Note: the PDK is modified. The flow below ran on IHP SG13G2 with a modified .lib file, in which the cells' delays, pin capacitances and power were randomly rescaled. The results are therefore not those of the original IHP SG13G2. The other PDK files (.lef, .gds, wire RC) are unchanged.

$ cat src/rtl/fifo_pkg.sv
// Shared types for the FIFO read-side burst controller.
package fifo_pkg;
    typedef enum logic [1:0] {IDLE, RUN, DRAIN, DONE} burst_rd_state_e;
endpackage

$ cat src/rtl/stream_out_reg.sv
// One-deep valid/ready output register; a load always wins over draining the held word.
module stream_out_reg #(
    parameter int WIDTH = 33
) (
    input  logic             clk,
    input  logic             rstn,
    input  logic             load,
    input  logic [WIDTH-1:0] load_data,
    input  logic             out_ready,
    output logic             out_valid,
    output logic [WIDTH-1:0] out_payload
);
    // The top bit carries the last flag and is cleared once the word is accepted.
    always_ff @(posedge clk) begin
        if (!rstn) begin
            out_valid   <= 1'b0;
            out_payload <= '0;
        end else if (load) begin
            out_valid   <= 1'b1;
            out_payload <= load_data;
        end else if (out_valid && out_ready) begin
            out_valid            <= 1'b0;
            out_payload[WIDTH-1] <= 1'b0;
        end
    end
endmodule

$ cat src/rtl/fifo_burst_reader.sv
// Pops a requested number of words from a FWFT FIFO and streams them out with a last flag.
module fifo_burst_reader
    import fifo_pkg::*;
#(
    parameter int DATA_WIDTH = 32,
    parameter int LEN_W      = 8
) (
    input  logic                  clk,
    input  logic                  rstn,
    input  logic                  req_valid,
    input  logic [LEN_W-1:0]      req_len,
    output logic                  req_ready,
    input  logic                  fifo_valid,
    input  logic [DATA_WIDTH-1:0] fifo_rd_data,
    output logic                  fifo_pop,
    output logic                  out_valid,
    output logic [DATA_WIDTH-1:0] out_data,
    output logic                  out_last,
    input  logic                  out_ready,
    output logic                  busy,
    output logic                  done
);
    burst_rd_state_e        state;
    burst_rd_state_e        next_state;
    logic [LEN_W-1:0]       remaining;
    logic [DATA_WIDTH:0]    out_payload;

    always_ff @(posedge clk) begin
        if (!rstn) begin
            state <= IDLE;
        end else begin
            state <= next_state;
        end
    end

    always_comb begin
        next_state = state;
        req_ready  = 1'b0;
        busy       = 1'b1;
        done       = 1'b0;
        fifo_pop   = 1'b0;
        case (state)
            IDLE: begin
                req_ready = 1'b1;
                busy      = 1'b0;
                if (req_valid) begin
                    next_state = (req_len != '0) ? RUN : DONE;
                end
            end
            RUN: begin
                // Pop only when the output register is empty or being emptied this cycle.
                fifo_pop = fifo_valid && (remaining != '0) && (!out_valid || out_ready);
                if (fifo_pop && (remaining == LEN_W'(1))) begin
                    next_state = DRAIN;
                end
            end
            DRAIN: begin
                if (out_valid && out_ready && out_last) begin
                    next_state = DONE;
                end
            end
            DONE: begin
                done       = 1'b1;
                next_state = IDLE;
            end
            default: next_state = IDLE;
        endcase
    end

    always_ff @(posedge clk) begin
        if (!rstn) begin
            remaining <= '0;
        end else if ((state == IDLE) && req_valid) begin
            remaining <= req_len;
        end else if (fifo_pop) begin
            remaining <= remaining - LEN_W'(1);
        end
    end

    stream_out_reg #(
        .WIDTH (DATA_WIDTH + 1)
    ) u_out_reg (
        .clk         (clk),
        .rstn        (rstn),
        .load        (fifo_pop),
        .load_data   ({(remaining == LEN_W'(1)), fifo_rd_data}),
        .out_ready   (out_ready),
        .out_valid   (out_valid),
        .out_payload (out_payload)
    );

    assign out_last = out_payload[DATA_WIDTH];
    assign out_data = out_payload[DATA_WIDTH-1:0];

    a_no_empty_pop: assert property (@(posedge clk) disable iff (!rstn)
        !(fifo_pop && !fifo_valid));
    a_stall_stable: assert property (@(posedge clk) disable iff (!rstn)
        (out_valid && !out_ready) |=> ($stable(out_data) && $stable(out_last)));
    a_done_pulse: assert property (@(posedge clk) disable iff (!rstn)
        done |=> !done);
    // Reaching DRAIN with a zero count means exactly req_len words were popped.
    a_all_popped: assert property (@(posedge clk) disable iff (!rstn)
        (state == DRAIN) |-> (remaining == '0));
endmodule

$ cat config.mk
export PLATFORM = ihp-sg13g2
export DESIGN_NAME = fifo_burst_reader
export DESIGN_NICKNAME = d
export VERILOG_FILES = /design/src/rtl/fifo_pkg.sv /design/src/rtl/stream_out_reg.sv /design/src/rtl/fifo_burst_reader.sv
export SDC_FILE = /design/constraint.sdc
export NUM_CORES = 1
export LEC_CHECK = 0
export BUFFER_PORTS_ARGS = -buffer_cell sg13g2_buf_2
export CORE_UTILIZATION = 40
export DETAILED_ROUTE_END_ITERATION = 10
export GPL_ROUTABILITY_DRIVEN = 0
export HOLD_SLACK_MARGIN = 0.08
export LIB_FILES = /design/modified/sg13g2_stdcell_typ_1p20V_25C.lib
export MAX_ROUTING_LAYER = Metal4
export PLACE_DENSITY_LB_ADDON = 0.12
export SYNTH_ARGS = -nofsm -noshare
export SYNTH_HDL_FRONTEND = slang
export SYNTH_SLANG_ARGS = --single-unit
$ cat constraint.sdc
create_clock -name clk -period 1.1 [get_ports clk]
set_input_delay 0.22 -clock clk [delete_from_list [all_inputs] [get_ports clk]]
set_output_delay 0.22 -clock clk [all_outputs]
set_load 0.02 [all_outputs]
$ cat ihp-sg13g2_excerpts/config.mk
# From ihp-sg13g2/config.mk (excerpt)
# A value set with ?= is a default, which the design's own settings replace.
export DONT_USE_CELLS += \
sg13g2_lgcp_1 \
sg13g2_sighold \
sg13g2_slgcp_1 \
sg13g2_dfrbp_2
export IO_PLACER_V ?= Metal2
export IO_PLACER_H ?= Metal3
export CORE_MARGIN ?= 17.5
export PLACE_DENSITY ?= 0.65
export MIN_ROUTING_LAYER    ?= Metal2
export MAX_ROUTING_LAYER    ?= Metal5
$ cat ihp-sg13g2_excerpts/tech.lef
# From ihp-sg13g2/lef/sg13g2_tech.lef (excerpt)
LAYER Metal1
  TYPE ROUTING ;
  DIRECTION HORIZONTAL ;
  PITCH 0.42 ;
  WIDTH 0.16 ;
END Metal1
LAYER Metal2
  TYPE ROUTING ;
  DIRECTION VERTICAL ;
  PITCH 0.48 ;
  WIDTH 0.20 ;
END Metal2
LAYER Metal3
  TYPE ROUTING ;
  DIRECTION HORIZONTAL ;
  PITCH 0.42 ;
  WIDTH 0.20 ;
END Metal3
LAYER Metal4
  TYPE ROUTING ;
  DIRECTION VERTICAL ;
  PITCH 0.48 ;
  WIDTH 0.20 ;
END Metal4
LAYER Metal5
  TYPE ROUTING ;
  DIRECTION HORIZONTAL ;
  PITCH 0.42 ;
  WIDTH 0.20 ;
END Metal5
# From ihp-sg13g2/lef/sg13g2_stdcell.lef (excerpt)
SITE CoreSite
  CLASS CORE ;
  SIZE 0.48 BY 3.78 ;
END CoreSite
$ cat ihp-sg13g2_excerpts/setRC.tcl
# From ihp-sg13g2/setRC.tcl (excerpt)
# kohm/um and pF/um, for estimates until the routed wires are extracted.
set_layer_rc -layer Metal2 -resistance 2.53519E-03 -capacitance 1.69121E-04
set_layer_rc -layer Metal3 -resistance 1.54329E-03 -capacitance 1.82832E-04
set_layer_rc -layer Metal4 -resistance 6.31424E-04 -capacitance 1.66454E-04
set_layer_rc -layer Metal5 -resistance 6.84051E-04 -capacitance 8.57431E-05
set_wire_rc -signal -resistance 2.07259E-03 -capacitance 1.73072E-04
set_wire_rc -clock -resistance 2.48603E-03 -capacitance 1.44812E-04
$ cat ihp-sg13g2_excerpts/modified/cells.lib
/* Modified .lib (not the original IHP SG13G2 values) */
/* Excerpt of the modified library that the flow read. It holds, for a selection of cell families,
   the type with the most total area after synthesis of the first run. It also covers part of the
   worst setup path after synthesis of the first run. Delay tables are given for some arcs of that
   path, cut to the rows and columns near its slews and loads. The other tables are samples, cut to
   their first index points. Everything else is left out. */
/* /design/modified/sg13g2_stdcell_typ_1p20V_25C.lib (modified) */
library (sg13g2_stdcell_typ_1p20V_25C) {
  delay_model : table_lookup;
  capacitive_load_unit (1,pf);
  leakage_power_unit : "1pW";
  time_unit : "1ns";
  voltage_unit : "1V";
  nom_voltage : 1.2;
  power_lut_template (POWER_7x7ds1) {
    variable_1 : input_transition_time;
    variable_2 : total_output_net_capacitance;
  }
  lu_table_template (TIMING_DELAY_7x7ds1) {
    variable_1 : input_net_transition;
    variable_2 : total_output_net_capacitance;
  }
  power_lut_template (passive_POWER_7x1ds1) {
    variable_1 : input_transition_time;
  }
  cell (sg13g2_a21oi_1) {
    area : 9.072;
    cell_leakage_power : 164.847;
    pin (Y) {
      direction : "output";
      function : "!((A1*A2)+B1)";
      timing () {
        related_pin : "A1";
        timing_sense : negative_unate;
        timing_type : combinational;
        cell_rise (TIMING_DELAY_7x7ds1) {
          index_1 ("0.0186, 0.0966, 0.174");
          index_2 ("0.001, 0.0234, 0.039");
          values ( \
            "0.0394046, 0.150111, 0.225738", \
            "0.0610242, 0.177376, 0.25336", \
            "0.0728587, 0.2003, 0.27725" \
          );
        }
      }
    }
    pin (A1) {
      direction : "input";
      capacitance : 0.00250155;
    }
    pin (A2) {
      direction : "input";
      capacitance : 0.00253108;
    }
    pin (B1) {
      direction : "input";
      capacitance : 0.00238898;
    }
  }
  cell (sg13g2_and2_1) {
    area : 9.072;
    cell_leakage_power : 360.538;
    pin (X) {
      direction : "output";
      function : "(A*B)";
      internal_power () {
        related_pin : "B";
        rise_power (POWER_7x7ds1) {
          index_1 ("0.0186, 0.0966");
          index_2 ("0.001, 0.0234");
          values ( \
            "0.00866145, 0.00910755", \
            "0.00838818, 0.00878753" \
          );
        }
      }
    }
    pin (A) {
      direction : "input";
      capacitance : 0.00244086;
    }
    pin (B) {
      direction : "input";
      capacitance : 0.00243468;
    }
  }
  cell (sg13g2_and3_1) {
    area : 12.7008;
    pin (X) {
      direction : "output";
      function : "(A*B*C)";
      timing () {
        related_pin : "C";
        timing_sense : positive_unate;
        timing_type : combinational;
        cell_rise (TIMING_DELAY_7x7ds1) {
          index_1 ("0.0186, 0.0966, 0.174");
          index_2 ("0.001, 0.0234, 0.039");
          values ( \
            "0.0823728, 0.142659, 0.177944", \
            "0.1056, 0.166409, 0.201615", \
            "0.122223, 0.184198, 0.219606" \
          );
        }
      }
    }
    pin (A) {
      direction : "input";
      capacitance : 0.00243429;
    }
    pin (B) {
      direction : "input";
      capacitance : 0.00241383;
    }
    pin (C) {
      direction : "input";
      capacitance : 0.00242158;
    }
  }
  cell (sg13g2_buf_16) {
    area : 45.36;
    cell_leakage_power : 1634.76;
    pin (X) {
      direction : "output";
      function : "A";
      timing () {
        related_pin : "A";
        timing_sense : positive_unate;
        timing_type : combinational;
        cell_rise (TIMING_DELAY_7x7ds1) {
          index_1 ("0.0186, 0.0966");
          index_2 ("0.001, 0.3744");
          values ( \
            "0.0481339, 0.11175", \
            "0.0805046, 0.145147" \
          );
        }
      }
    }
    pin (A) {
      direction : "input";
      capacitance : 0.0119349;
    }
  }
  cell (sg13g2_dfrbpq_1) {
    area : 48.9888;
    cell_leakage_power : 745.353;
    pin (Q) {
      direction : "output";
      function : "IQ";
      timing () {
        related_pin : "CLK";
        timing_sense : non_unate;
        timing_type : rising_edge;
        cell_rise (TIMING_DELAY_7x7ds1) {
          index_1 ("0.0186, 0.0966");
          index_2 ("0.001, 0.0234");
          values ( \
            "0.0937872, 0.132934", \
            "0.11633, 0.155821" \
          );
        }
      }
    }
    pin (CLK) {
      direction : "input";
      capacitance : 0.00265889;
      internal_power () {
        rise_power (passive_POWER_7x1ds1) {
          index_1 ("0.0186, 0.0966");
          values ( \
            "0.0218727, 0.0211078" \
          );
        }
      }
    }
    pin (D) {
      direction : "input";
      capacitance : 0.00136284;
    }
    pin (RESET_B) {
      direction : "input";
      capacitance : 0.00488319;
    }
    ff (IQ,IQN) {
      clear : "RESET_B'";
      clocked_on : "CLK";
      next_state : "D";
    }
  }
  cell (sg13g2_inv_1) {
    area : 5.4432;
    cell_leakage_power : 95.1348;
    pin (Y) {
      direction : "output";
      function : "!(A)";
    }
    pin (A) {
      direction : "input";
      capacitance : 0.0029248;
    }
  }
  cell (sg13g2_inv_4) {
    area : 10.8864;
    pin (Y) {
      direction : "output";
      function : "!(A)";
      timing () {
        related_pin : "A";
        timing_sense : negative_unate;
        timing_type : combinational;
        cell_rise (TIMING_DELAY_7x7ds1) {
          index_1 ("0.0186, 0.0966");
          index_2 ("0.001, 0.0936");
          values ( \
            "0.0103602, 0.052334", \
            "0.0192609, 0.0786309" \
          );
        }
      }
    }
    pin (A) {
      direction : "input";
      capacitance : 0.0114455;
    }
  }
  cell (sg13g2_mux2_1) {
    area : 18.144;
    cell_leakage_power : 352.265;
    pin (X) {
      direction : "output";
      function : "(!S*A0)+(S*A1)";
      timing () {
        related_pin : "A0";
        timing_sense : positive_unate;
        timing_type : combinational;
        cell_rise (TIMING_DELAY_7x7ds1) {
          index_1 ("0.0186, 0.0966, 0.174");
          index_2 ("0.001, 0.0234, 0.039");
          values ( \
            "0.0544337, 0.103091, 0.133675", \
            "0.0789026, 0.127789, 0.15844", \
            "0.0955535, 0.145055, 0.175805" \
          );
        }
      }
      internal_power () {
        related_pin : "S";
        rise_power (POWER_7x7ds1) {
          index_1 ("0.0186, 0.0966");
          index_2 ("0.001, 0.0234");
          values ( \
            "0.0125259, 0.0130512", \
            "0.0123999, 0.0128985" \
          );
        }
      }
    }
    pin (A0) {
      direction : "input";
      capacitance : 0.00230786;
    }
    pin (A1) {
      direction : "input";
      capacitance : 0.00239423;
    }
    pin (S) {
      direction : "input";
      capacitance : 0.00419176;
    }
  }
  cell (sg13g2_nand2_2) {
    area : 10.8864;
    pin (Y) {
      direction : "output";
      function : "!(A*B)";
      timing () {
        related_pin : "A";
        timing_sense : negative_unate;
        timing_type : combinational;
        cell_fall (TIMING_DELAY_7x7ds1) {
          index_1 ("0.0186, 0.0966, 0.174");
          index_2 ("0.001, 0.0468");
          values ( \
            "0.0210968, 0.0976501", \
            "0.0369848, 0.129113", \
            "0.0459491, 0.156441" \
          );
        }
      }
    }
    pin (A) {
      direction : "input";
      capacitance : 0.00503246;
    }
    pin (B) {
      direction : "input";
      capacitance : 0.00514182;
    }
  }
  cell (sg13g2_nand2b_1) {
    area : 9.072;
    pin (Y) {
      direction : "output";
      function : "!(!A_N*B)";
      timing () {
        related_pin : "A_N";
        timing_sense : positive_unate;
        timing_type : combinational;
        cell_rise (TIMING_DELAY_7x7ds1) {
          index_1 ("0.0186, 0.0966");
          index_2 ("0.001, 0.0234");
          values ( \
            "0.0395883, 0.0893479", \
            "0.0649352, 0.115129" \
          );
        }
      }
    }
    pin (A_N) {
      direction : "input";
      capacitance : 0.00201796;
    }
    pin (B) {
      direction : "input";
      capacitance : 0.00272283;
    }
  }
  cell (sg13g2_nand3_1) {
    area : 9.072;
    cell_leakage_power : 198.781;
    pin (Y) {
      direction : "output";
      function : "!(A*B*C)";
    }
    pin (A) {
      direction : "input";
      capacitance : 0.00259179;
    }
    pin (B) {
      direction : "input";
      capacitance : 0.00270854;
    }
    pin (C) {
      direction : "input";
      capacitance : 0.00268125;
    }
  }
  cell (sg13g2_nor4_1) {
    area : 10.8864;
    cell_leakage_power : 124.702;
    pin (Y) {
      direction : "output";
      function : "!(A+B+C+D)";
      timing () {
        related_pin : "A";
        timing_sense : negative_unate;
        timing_type : combinational;
        cell_rise (TIMING_DELAY_7x7ds1) {
          index_1 ("0.0186, 0.0966, 0.174");
          index_2 ("0.001, 0.0234");
          values ( \
            "0.120505, 0.397906", \
            "0.146807, 0.42502", \
            "0.164332, 0.445101" \
          );
        }
      }
    }
    pin (A) {
      direction : "input";
      capacitance : 0.00226993;
    }
    pin (B) {
      direction : "input";
      capacitance : 0.00228228;
    }
    pin (C) {
      direction : "input";
      capacitance : 0.00225897;
    }
    pin (D) {
      direction : "input";
      capacitance : 0.00215277;
    }
  }
  cell (sg13g2_o21ai_1) {
    area : 9.072;
    cell_leakage_power : 198.825;
    pin (Y) {
      direction : "output";
      function : "!((A1+A2)*B1)";
      timing () {
        related_pin : "A1";
        timing_sense : negative_unate;
        timing_type : combinational;
        cell_rise (TIMING_DELAY_7x7ds1) {
          index_1 ("0.0186, 0.0966");
          index_2 ("0.001, 0.0234, 0.039");
          values ( \
            "0.0594889, 0.199028, 0.294576", \
            "0.08486, 0.227868, 0.323668" \
          );
        }
      }
    }
    pin (A1) {
      direction : "input";
      capacitance : 0.00276467;
    }
    pin (A2) {
      direction : "input";
      capacitance : 0.00273929;
    }
    pin (B1) {
      direction : "input";
      capacitance : 0.0026319;
    }
  }
  cell (sg13g2_or2_1) {
    area : 9.072;
    cell_leakage_power : 207.96;
    pin (X) {
      direction : "output";
      function : "(A+B)";
      timing () {
        related_pin : "A";
        timing_sense : positive_unate;
        timing_type : combinational;
        cell_rise (TIMING_DELAY_7x7ds1) {
          index_1 ("0.0186, 0.0966");
          index_2 ("0.001, 0.0234");
          values ( \
            "0.0360747, 0.0782982", \
            "0.0598595, 0.102418" \
          );
        }
      }
    }
    pin (A) {
      direction : "input";
      capacitance : 0.00214781;
    }
    pin (B) {
      direction : "input";
      capacitance : 0.00199849;
    }
  }
  cell (sg13g2_tiehi) {
    area : 7.2576;
    cell_leakage_power : 107.422;
    pin (L_HI) {
      direction : "output";
      function : "1";
    }
  }
}
The following results are with the modified .lib, not the original.
Cells and area after synthesis of the first run, for the excerpt's cell types.
Cells by type: dfrbpq_1 (count 44, area of all instances 2155.5 um^2); and2_1 (count 67, area of all instances 607.8 um^2); mux2_1 (count 33, area of all instances 598.8 um^2); buf_16 (count 3, area of all instances 136.1 um^2); a21oi_1 (count 13, area of all instances 117.9 um^2); o21ai_1 (count 8, area of all instances 72.6 um^2); nand3_1 (count 5, area of all instances 45.4 um^2); nor4_1 (count 4, area of all instances 43.5 um^2); and3_1 (count 3, area of all instances 38.1 um^2); inv_1 (count 7, area of all instances 38.1 um^2); or2_1 (count 2, area of all instances 18.1 um^2); inv_4 (count 1, area of all instances 10.9 um^2); nand2_2 (count 1, area of all instances 10.9 um^2); nand2b_1 (count 1, area of all instances 9.1 um^2); tiehi (count 1, area of all instances 7.3 um^2); types not in the excerpt (17) (count 44, area of all instances 471.6 um^2); total (count 237, area of all instances 4381.7 um^2).

Worst setup path after synthesis of the first run, arc by arc. Ideal clock, no wire load.

Path kind: input port to output port. Arrival at the input port: 0.2200 ns.

Arc by arc: nand2b_1 (arc A_N to Y, transitions rise to rise, slew at the input 0.0000 ns, output load 0.0214 pF, arc delay 0.0788 ns); and3_1 (arc C to X, transitions rise to rise, slew at the input 0.0790 ns, output load 0.0130 pF, arc delay 0.1329 ns); nand2_2 (arc A to Y, transitions rise to fall, slew at the input 0.0565 ns, output load 0.0137 pF, arc delay 0.0522 ns); inv_4 (arc A to Y, transitions fall to rise, slew at the input 0.0444 ns, output load 0.0491 pF, arc delay 0.0381 ns); buf_16 (arc A to X, transitions rise to rise, slew at the input 0.0376 ns, output load 0.0581 pF, arc delay 0.0658 ns).

Arrival: 0.5877 ns. Data required time: 0.8800 ns. Setup slack: 0.2923 ns.

The following results are with the modified .lib, not the original.
==> results of run 1 <==
[cell usage after synthesis, drive strengths merged, types with 4 or more instances]
cell type  number  area share [%]
dfrbpq         44              49
nor2b           4            0.91
mux2           33              14
nor2            4            0.66
o21ai           8             1.7
nand3           5             1.0
nor3            4             1.2
a21oi          13             2.7
and2           67              14
nor4            5             1.5
buf            13             5.1
inv             8             1.1
nand2           6             1.1
[critical path, delay by kind of cell, from the launching register on]
| kind | cells | cell delay (ps) |
|---|---|---|
| simple gates | 3 | 380 |
| flops | 1 | 120 |
| buf+inv | 2 | 100 |
[through the flow]
| stage | area (um2) | util (%) |
|---|---|---|
| final | 5547 | 52.18 |
| after global routing | 5547 | 52.18 |
| after CTS | 5547 | 52.18 |
| after detailed placement | 5394 | 50.74 |
| after global placement | 5394 | 50.74 |
| after floorplan | 4694 | - |
[kinds of logic after synthesis]
logic type      count (synthesis)  synth area share (%)
compound gates                 29                 6.664
buf+inv                        21                 6.253
flops                          44                 49.19
mux                            33                 13.66
other cells                     1                0.1656
simple gates                  109                 24.06
[final cells by class]
| type | instances | area, um2 |
|---|---|---|
| timing repair buffer | 107 | 925.3 |
| fill | 655 | 5084 |
| clock inverter | 4 | 21.77 |
| sequential | 44 | 2156 |
| tie | 44 | 319.3 |
| inverter | 8 | 48.99 |
| clock buffer | 9 | 130.6 |
| multi-input combinational | 171 | 1945 |
[metal layers]
metal | global-route usage [%] | part of all wire [%] | vias up
Metal2 | 15.52 | 55 | 835
Metal1 | - | - | 1100
Metal3 | 9.906 | 44 | 15
Metal5 | - | 0 | -
Metal4 | 0 | 0.81 | 0
[sequential cells by signal, summed over array words and instances, names as in the netlist]
| name | count |
|---|---|
| u_out_reg.out_payload | 33 |
| remaining | 8 |
| state | 2 |
| u_out_reg.out_valid | 1 |
[power by group]
group | internal, mW | switching (mW)
Sequential | 4.67 | 0.0614
Combinational | 0.434 | 0.340
Clock | 0.368 | 0.336
[repair_timing]
item | CTS | global route
endpoints found under the setup margin | 0 | 1
resized for setup | 0 | 0
hold buffers | 0 | 0
[path summary, 6_finish.rpt]
| kind | from | endpoint | slack, ps | depth (start not counted) |
|---|---|---|---|---|
| worst max-delay path | remaining[7] | fifo_pop | 90 | 5 |
| worst min-delay path | req_len[7] | remaining[7] | 170 | 3 |
| worst max register to register | remaining[7] | u_out_reg.out_payload[14] | 260 | 6 |
| worst min register to register | u_out_reg.out_payload[32] | u_out_reg.out_payload[32] | 210 | 2 |
==> flow_metrics.env, run 1 <==
export IMPL_path_clk_slew_ps=40
export IMPL_start_util_pct=41.22
export IMPL_area_growth_pct=26.58
export IMPL_dieArea_mm2=0.01951
export IMPL_synth_ff_type="dfrbpq_1"
export IMPL_path_cells="nor4_2 -> nand3_1 -> nand2_2 -> inv_4 -> buf_2"
export IMPL_ctsRootBufferMaster="buf_4"
export IMPL_diodes=0
export IMPL_avgSynthCellArea_um2=18.49
export IMPL_synthCells=237
export IMPL_die_y_um=139.7
export IMPL_cts_buffer_depth=2
export IMPL_yosysSeqAreaShare_pct=49.19
export IMPL_hpwl_um=6828
export IMPL_wirelength_um=8355
export IMPL_critPathMaxStageDelay_ps=230
export IMPL_drt_iter0_markers=104
export IMPL_p_leak_nw=603.8
export IMPL_arrival_ps=790
export IMPL_required_ps=880
export IMPL_ant_nets=0
export IMPL_period_needed_ps=1010
export IMPL_run_status="complete, no violations"
export IMPL_cts_inserted_buffers=9
export IMPL_routedWlPerCell_um=21.59
export IMPL_power_density_mw_per_mm2=1120
export IMPL_pre_cts_ws_ps=166.8
export IMPL_route_metal3_wl_um=3679
export IMPL_io_buffers=82
export IMPL_worstMarginPinSlew_ps=251.9
export IMPL_clk_latency_ps=190
export IMPL_cp_start_kind="register"
export IMPL_finalClockSkew_ps=5.739
export IMPL_layout_common_cells="82 x buf_2, 67 x and2_1, 44 x dfrbpq_1, 44 x tiehi, 33 x mux2_1"
export IMPL_final_common_cell="buf_2"
export IMPL_final_cells=387
export IMPL_viasPerCell=5.039
export IMPL_metal2Wirelength_um=4608
export IMPL_core_area_mm2=0.01063
export IMPL_finalPower_mw=6.210
export IMPL_postCtsSetupRepairBufs=0
export IMPL_grt_start_max_net_pins=9
export IMPL_slew_viol_final=0
export IMPL_fin_tns_setup_ps=0
export IMPL_ys_warnings_count=1
export IMPL_rows=27
export IMPL_grt_overflow=0
export IMPL_grt_pass1_wl_um=13240
export IMPL_cts_sinks=44
export IMPL_cp_max_fo=6
export IMPL_antenna_found_initial=0
export IMPL_rsz0062_at_grt="false"
export IMPL_cts_tree="done"
export IMPL_relSlewSlack_pct=89.95
export IMPL_hold_path_class="in2reg"
export IMPL_period_share_pct=91.86
export IMPL_whs_ps=171.2
export IMPL_drv_cap=0
export IMPL_drive_gt1_share_pct=25.58
export IMPL_synth_distinct_cells=32
export IMPL_fmax_ghz=0.9897
export IMPL_ir_drop_mv=7.213
export IMPL_grt_use_total_pct=8.615
export IMPL_fp_dieW_um=139.7
export IMPL_setup_slack_ps=89.59
export IMPL_route_vias_total=1950
export IMPL_dp_cells=374
export IMPL_synth_area_mm2=0.004382
export IMPL_n_tap_cell=0
export IMPL_io_pins=83
export IMPL_drv_fanout=0
export IMPL_cts_htree_levels=3
export IMPL_hold_violations=0
export IMPL_worstSetupPathType="reg2out"
export IMPL_dr_pass1_iters=4
export IMPL_fin_nets=430
export IMPL_slowest_stage="nor4_2"
export IMPL_wl_metal4_um=68
export IMPL_ys_ff_latch=44
export IMPL_end_kind="output pin"
export IMPL_drc_errors=0
export IMPL_first_global_vias=2103
export IMPL_setup_violations=0
Power figures use the tool's default switching activity.
==> inputs of run 2 (changes only) <==
--- a/config.mk
+++ b/config.mk
@@ -15,4 +15,5 @@
 export PLACE_DENSITY_LB_ADDON = 0.12
 export SYNTH_ARGS = -nofsm -noshare
 export SYNTH_HDL_FRONTEND = slang
+export SYNTH_HIERARCHICAL = 1
 export SYNTH_SLANG_ARGS = --single-unit
The following results are with the modified .lib, not the original.
==> run 2 against run 1 <==
Sequential power down 4%; die area down 3.3%; largest cell class unchanged; core utilization up 0.073 points; worst hold slack worse by 2.8 ps; clock-buffer cell count unchanged; non-clock buffer count down 6; cell count down 9.6%; critical endpoint unchanged; critical path type unchanged; design area down 5.8%.
==> flow_metrics.env, run 2 <==
export IMPL_route_metal3_wl_um=3826
export IMPL_top_register="u_out_reg/out_payload"
export IMPL_grt_pass1_wl_um=11680
export IMPL_hold_path_class="in2reg"
export IMPL_route_vias_total=1722
export IMPL_cts_sinks=44
export IMPL_multi_input_area_mm2=0.001667
export IMPL_synth_distinct_cells=32
export IMPL_whs_ps=168.4
export IMPL_fp_dieW_um=137.3
export IMPL_hold_violations=0
export IMPL_period_share_pct=90.71
export IMPL_cts_htree_levels=3
export IMPL_n_fill_cell=606
export IMPL_finalClockSkew_ps=4.832
export IMPL_final_common_cell="buf_2"
export IMPL_ant_nets=0
export IMPL_synth_comb_area_leader="simple AND/OR/NAND/NOR gates"
export IMPL_p_comb_share_pct=8.7
export IMPL_period_needed_ps=997.8
export IMPL_wl_metal4_um=65
export IMPL_slowest_stage="dfrbpq_1"
export IMPL_synth_area_leaders="dfrbpq_1 51%, mux2_1 13%, and2_1 8.0%, buf_16 4.3%, a21oi_1 2.6%"
export IMPL_power_density_mw_per_mm2=1102
export IMPL_area_growth_pct=24.73
export IMPL_synth_compound_area_share_pct=6.191
export IMPL_synth_top_area_share_pct=51.45
export IMPL_ir_drop_mv=8.050
export IMPL_run_status="complete, no violations"
export IMPL_wirelength_um=7720
export IMPL_io_pins=83
export IMPL_dr_pass1_iters=4
export IMPL_setup_violations=0
export IMPL_metal2Wirelength_um=3828
export IMPL_cts_buffer_depth=2
export IMPL_ctsResizeCount=0
export IMPL_switchingPower_uw=587.1
export IMPL_postCtsSetupRepairBufs=0
export IMPL_routedWlPerCell_um=22.06
export IMPL_n_tap_cell=0
export IMPL_required_ps=880
export IMPL_clk_latency_ps=180
export IMPL_seq_area_mm2=0.002156
export IMPL_cts_tree="done"
export IMPL_synth_ff_type="dfrbpq_1"
export IMPL_cp_num_buf_inv=3
export IMPL_cpLargestDelayFamily="simple AND/OR/NAND/NOR gates"
export IMPL_diodes=0
export IMPL_core_area_mm2=0.01000
export IMPL_io_buffers=82
export IMPL_synthMuxAreaShare_pct=14.47
export IMPL_pwr_share_seq_pct=78.9
export IMPL_swShare_pct=10.20
export IMPL_cp_max_fo=8
export IMPL_path_cells="or3_2 -> or2_1 -> inv_1 -> a21oi_1 -> buf_4 -> buf_2"
export IMPL_drc_errors=0
export IMPL_worstMarginPinSlew_ps=233.2
export IMPL_slew_viol_final=0
export IMPL_hpwl_um=6288
export IMPL_p_leak_nw=567.2
export IMPL_path_clk_slew_ps=40
export IMPL_avgSynthCellArea_um2=20.34
export IMPL_antenna_found_initial=0
export IMPL_largest_reg_flops=33
export IMPL_cts_inserted_buffers=9
export IMPL_fmax_ghz=1.002
export IMPL_drv_cap=0
export IMPL_worstSetupPathType="reg2out"
export IMPL_die_y_um=137.3
export IMPL_synthCells=206
export IMPL_yosys_top_cells_count="44 x dfrbpq_1, 37 x and2_1, 29 x mux2_1"
export IMPL_synth_top_cell_by_area="dfrbpq_1"
export IMPL_drive_gt1_share_pct=29.71
export IMPL_cp_start_kind="register"
export IMPL_top_regs="u_out_reg/out_payload x33, remaining x8, state x2"
export IMPL_synth_most_common_cell="dfrbpq_1"
export IMPL_ys_warnings_count=4
export IMPL_yosysSeqAreaShare_pct=51.45
export IMPL_rows=26
export IMPL_internal_power_mw=5.170
export IMPL_finish_utilization_pct=52.25
export IMPL_dieArea_mm2=0.01886
export IMPL_relSlewSlack_pct=90.70
export IMPL_clockPowerShare_pct=12.4
export IMPL_ctsRootBufferMaster="buf_4"
export IMPL_ys_ff_latch=44
export IMPL_layout_common_cells="84 x buf_2, 44 x dfrbpq_1, 44 x tiehi, 37 x and2_1, 29 x mux2_1"
export IMPL_critPathMaxStageDelay_ps=130
export IMPL_ctsHoldBuffers=0
export IMPL_start_util_pct=41.89
export IMPL_fin_nets=393
export IMPL_arrival_ps=780
export IMPL_viasPerCell=4.920
export IMPL_rsz0062_at_grt="false"
export IMPL_synth_area_mm2=0.004189
export IMPL_grt_start_max_net_pins=9
export IMPL_grt_overflow=0
export IMPL_drv_fanout=0
export IMPL_end_kind="output pin"
export IMPL_finalPower_mw=5.758
export IMPL_fin_tns_setup_ps=0
export IMPL_grt_use_total_pct=7.875
export IMPL_first_global_vias=1891
export IMPL_synth_simple_area_share_pct=19.14
export IMPL_yosys_area_share_xor_xnor_pct=0
export IMPL_drt_iter0_markers=69
==> run 2: cell count changes in the layout (fill, tap and decap cells not counted), sizes merged, moves of 2 or more <==
cell	previous run	this run
nand2	6	4
nor2	4	6
buf	116	110
or3	0	2
and2	67	37
and3	3	1
a21o	2	0
o21ai	8	11
nand2b	1	3
nand4	3	5
==> run 2: worst register-to-register path, stage delays in order, from the launching register on <==
cell and delay, ps:
dfrbpq_1 130, or3_2 130, or2_1 90, inv_1 20, a21oi_1 50, buf_2 100
buf_1 130, mux2_1 110, and2_1 60
==> run 2: worst paths after layout <==
| check | startpoint | slack, ps | depth (start not counted) | endpoint |
|---|---|---|---|---|
| setup reg to reg | remaining[5] | 210 | 8 | u_out_reg/out_payload[12] |
| hold reg to reg | remaining[7] | 200 | 2 | remaining[7] |
| hold / removal | req_len[7] | 170 | 3 | remaining[7] |
| setup / recovery | remaining[5] | 100 | 6 | fifo_pop |
==> run 2: logic make-up (layout without fill, tap and decap cells) <==
family                 count (synthesis)  in the layout
other                                  2             44
AND/OR/NAND/NOR                       81             81
multiplexers                          33             33
buffers and inverters                 19            121
flip-flops                            44             44
AO/OA/AOI/OAI                         27             27
==> run 2: power by group through the flow <==
stage	sequential, mW	combinational (mW)	clock, mW
2_1_floorplan	4.61	0.366	0
3_3_place_gp	4.59	0.499	0
3_5_place_dp	4.59	0.500	0
4_1_cts	4.54	0.502	0.747
5_1_grt	4.55	0.547	0.805
6_report	4.54	0.499	0.716
==> run 2: final cells by class <==
class	count	share of cell area, %
repair buffers	101	17.08
tie cells	44	6.111
clock inverters	4	0.4167
inverters	7	0.7292
flip-flops and latches	44	41.25
multi-input cells	141	31.91
clock buffers	9	2.500
==> run 2: metrics by stage <==
step / cell area (um2) / setup slack [ps] / cells
floorplan: 4494 / 119.6 / 248
global placement: 5068 / 111.3 / 337
detailed placement: 5068 / 83.77 / 337
CTS: 5220 / 54.97 / 350
global route: 5225 / 22.34 / 350
finish: 5225 / 102.2 / 350
==> run 2: per-layer routing <==
layer	vias to the layer above	global-route usage, %	part of all wire [%]
Metal5	-	-	0
Metal4	0	0	0.84
Metal3	14	9.864	50
Metal2	722	13.10	50
Metal1	986	-	-
==> inputs of run 3 (changes only) <==
--- a/config.mk
+++ b/config.mk
@@ -6,7 +6,7 @@
 export NUM_CORES = 1
 export LEC_CHECK = 0
 export BUFFER_PORTS_ARGS = -buffer_cell sg13g2_buf_2
-export CORE_UTILIZATION = 40
+export CORE_UTILIZATION = 56
 export DETAILED_ROUTE_END_ITERATION = 10
 export GPL_ROUTABILITY_DRIVEN = 0
 export HOLD_SLACK_MARGIN = 0.08
The following results are with the modified .lib, not the original.
==> run 3 against run 2 <==
Fmax fell by 0.44%; critical path type unchanged; clock-buffer cell count did not move; largest cell class unchanged; combinational power barely moved; register-to-register slack got worse by 30 ps.
==> flow_metrics.env, run 3 (synthesis results as in run 2) <==
export IMPL_grt_use_total_pct=10.11
export IMPL_fp_dieW_um=121.5
export IMPL_p_leak_nw=253.2
export IMPL_viasPerCell=4.945
export IMPL_largest_reg_flops=33
export IMPL_io_pins=83
export IMPL_run_status="complete, no violations"
export IMPL_arrival_ps=780
export IMPL_finalClockSkew_ps=4.306
export IMPL_cts_inserted_buffers=9
export IMPL_required_ps=880
export IMPL_top_regs="u_out_reg/out_payload x33, remaining x8, state x2"
export IMPL_ir_drop_mv=8.434
export IMPL_io_buffers=82
export IMPL_rows=22
export IMPL_worstSetupPathType="reg2out"
export IMPL_r2r_cells=7
export IMPL_fin_nets=390
export IMPL_drv_cap=0
export IMPL_top_register="u_out_reg/out_payload"
export IMPL_cts_sinks=44
export IMPL_worstMarginPinSlew_ps=239.6
export IMPL_core_area_mm2=0.007145
export IMPL_period_needed_ps=1002
export IMPL_cts_buffer_depth=2
export IMPL_final_cells=347
export IMPL_drt_iter0_markers=65
export IMPL_path_cells="and2_2 -> nand3_1 -> a21oi_2 -> buf_4 -> buf_2"
export IMPL_seq_area_mm2=0.002156
export IMPL_ctsRootBufferMaster="buf_4"
export IMPL_stdcell_area_mm2=0.005211
export IMPL_first_global_vias=1899
export IMPL_end_kind="output pin"
export IMPL_diodes=0
export IMPL_critPathMaxStageDelay_ps=140
export IMPL_die_y_um=121.5
export IMPL_grt_start_max_net_pins=9
export IMPL_grt_overflow=0
export IMPL_cp_start_kind="register"
export IMPL_rsz0062_at_grt="false"
export IMPL_route_vias_total=1716
export IMPL_routedWlPerCell_um=21.70
export IMPL_ant_nets=0
export IMPL_slowest_stage="dfrbpq_1"
export IMPL_clk_latency_ps=180
export IMPL_drc_errors=0
export IMPL_relSlewSlack_pct=90.44
export IMPL_n_fill_cell=341
export IMPL_dp_cells=334
export IMPL_drv_fanout=0
export IMPL_final_common_cell="buf_2"
export IMPL_grt_pass1_wl_um=11530
export IMPL_cts_tree="done"
export IMPL_hpwl_um=5959
export IMPL_hold_violations=0
export IMPL_multi_input_area_mm2=0.001675
export IMPL_period_share_pct=91.11
export IMPL_dpl_cell_area_mm2=0.005044
export IMPL_slew_viol_final=0
export IMPL_path_clk_slew_ps=40
export IMPL_antenna_found_initial=0
export IMPL_hold_path_class="in2reg"
export IMPL_dieArea_mm2=0.01476
export IMPL_finalPower_mw=5.757
export IMPL_drive_gt1_share_pct=30.55
export IMPL_layout_common_cells="84 x buf_2, 44 x dfrbpq_1, 44 x tiehi, 36 x and2_1, 29 x mux2_1"
export IMPL_start_util_pct=58.63
export IMPL_n_tap_cell=0
export IMPL_cts_htree_levels=3
export IMPL_fin_tns_setup_ps=0
export IMPL_wirelength_um=7529
export IMPL_whs_ps=169.2
export IMPL_power_density_mw_per_mm2=1105
export IMPL_dr_pass1_iters=4
export IMPL_cp_max_fo=7
export IMPL_hold_depth=3
export IMPL_postCtsSetupRepairBufs=0
export IMPL_fmax_ghz=0.9978
export IMPL_setup_violations=0
export IMPL_area_growth_pct=24.38
run 3: cell types whose count changed in the layout (fill, tap and decap cells not counted), sizes merged:
cell / delta
buf: -3
run 3: final timing paths:
kind | slack (ps) | start | endpoint
max | 100 | state[0] | fifo_pop
min | 170 | req_len[7] | remaining[7]
max reg2reg | 180 | state[0] | u_out_reg/out_payload[27]
min reg2reg | 200 | remaining[7] | remaining[7]
run 3: area by class of cell:
cell class | count | share of cell area, %
Clock buffer | 9 | 2.507
Clock inverter | 4 | 0.4178
Inverter | 7 | 0.7312
Multi-Input combinational cell | 141 | 32.14
Sequential cell | 44 | 41.36
Tie cell | 44 | 6.128
Timing Repair Buffer | 98 | 16.71
run 3: power breakdown:
group | total, mW | internal, mW | switching, mW
logic | 0.500 | 0.294 | 0.205
registers | 4.54 | 4.51 | 0.0359
clock network | 0.714 | 0.368 | 0.346
total | 5.76 | 5.17 | 0.587
run 3: timing repair:
item                       in CTS  in global routing
cloned                          0                  0
resized for setup               1                  3
pin swaps                       0                  0
hold buffers                    0                  0
setup endpoints to repair       1                  1
run 3: per-layer routing:
| metal | part of all wire, % | GRT usage (%) | up-vias | wire [um] |
|---|---|---|---|---|
| Metal5 | 0 | - | - | 0 |
| Metal4 | 0.53 | 0 | 0 | 40 |
| Metal3 | 45 | 11.68 | 8 | 3355 |
| Metal2 | 55 | 18.19 | 719 | 4133 |
| Metal1 | - | - | 989 | - |
run 3: critical path: cells and delay by family, from the launching register on:
kind / cells / cell delay (ps)
and+or+nand+nor: 2 / 200
buffers and inverters: 2 / 190
DFF: 1 / 140
AOI/OAI and AO/OA: 1 / 70
run 3: stage by stage:
stage	utilization, %	setup slack (ps)
after global routing	72.93	9.672
after global placement	70.59	80.40
after detailed placement	70.59	65.28
after floorplan	-	119.6
final	72.93	97.81
after CTS	72.75	40.36
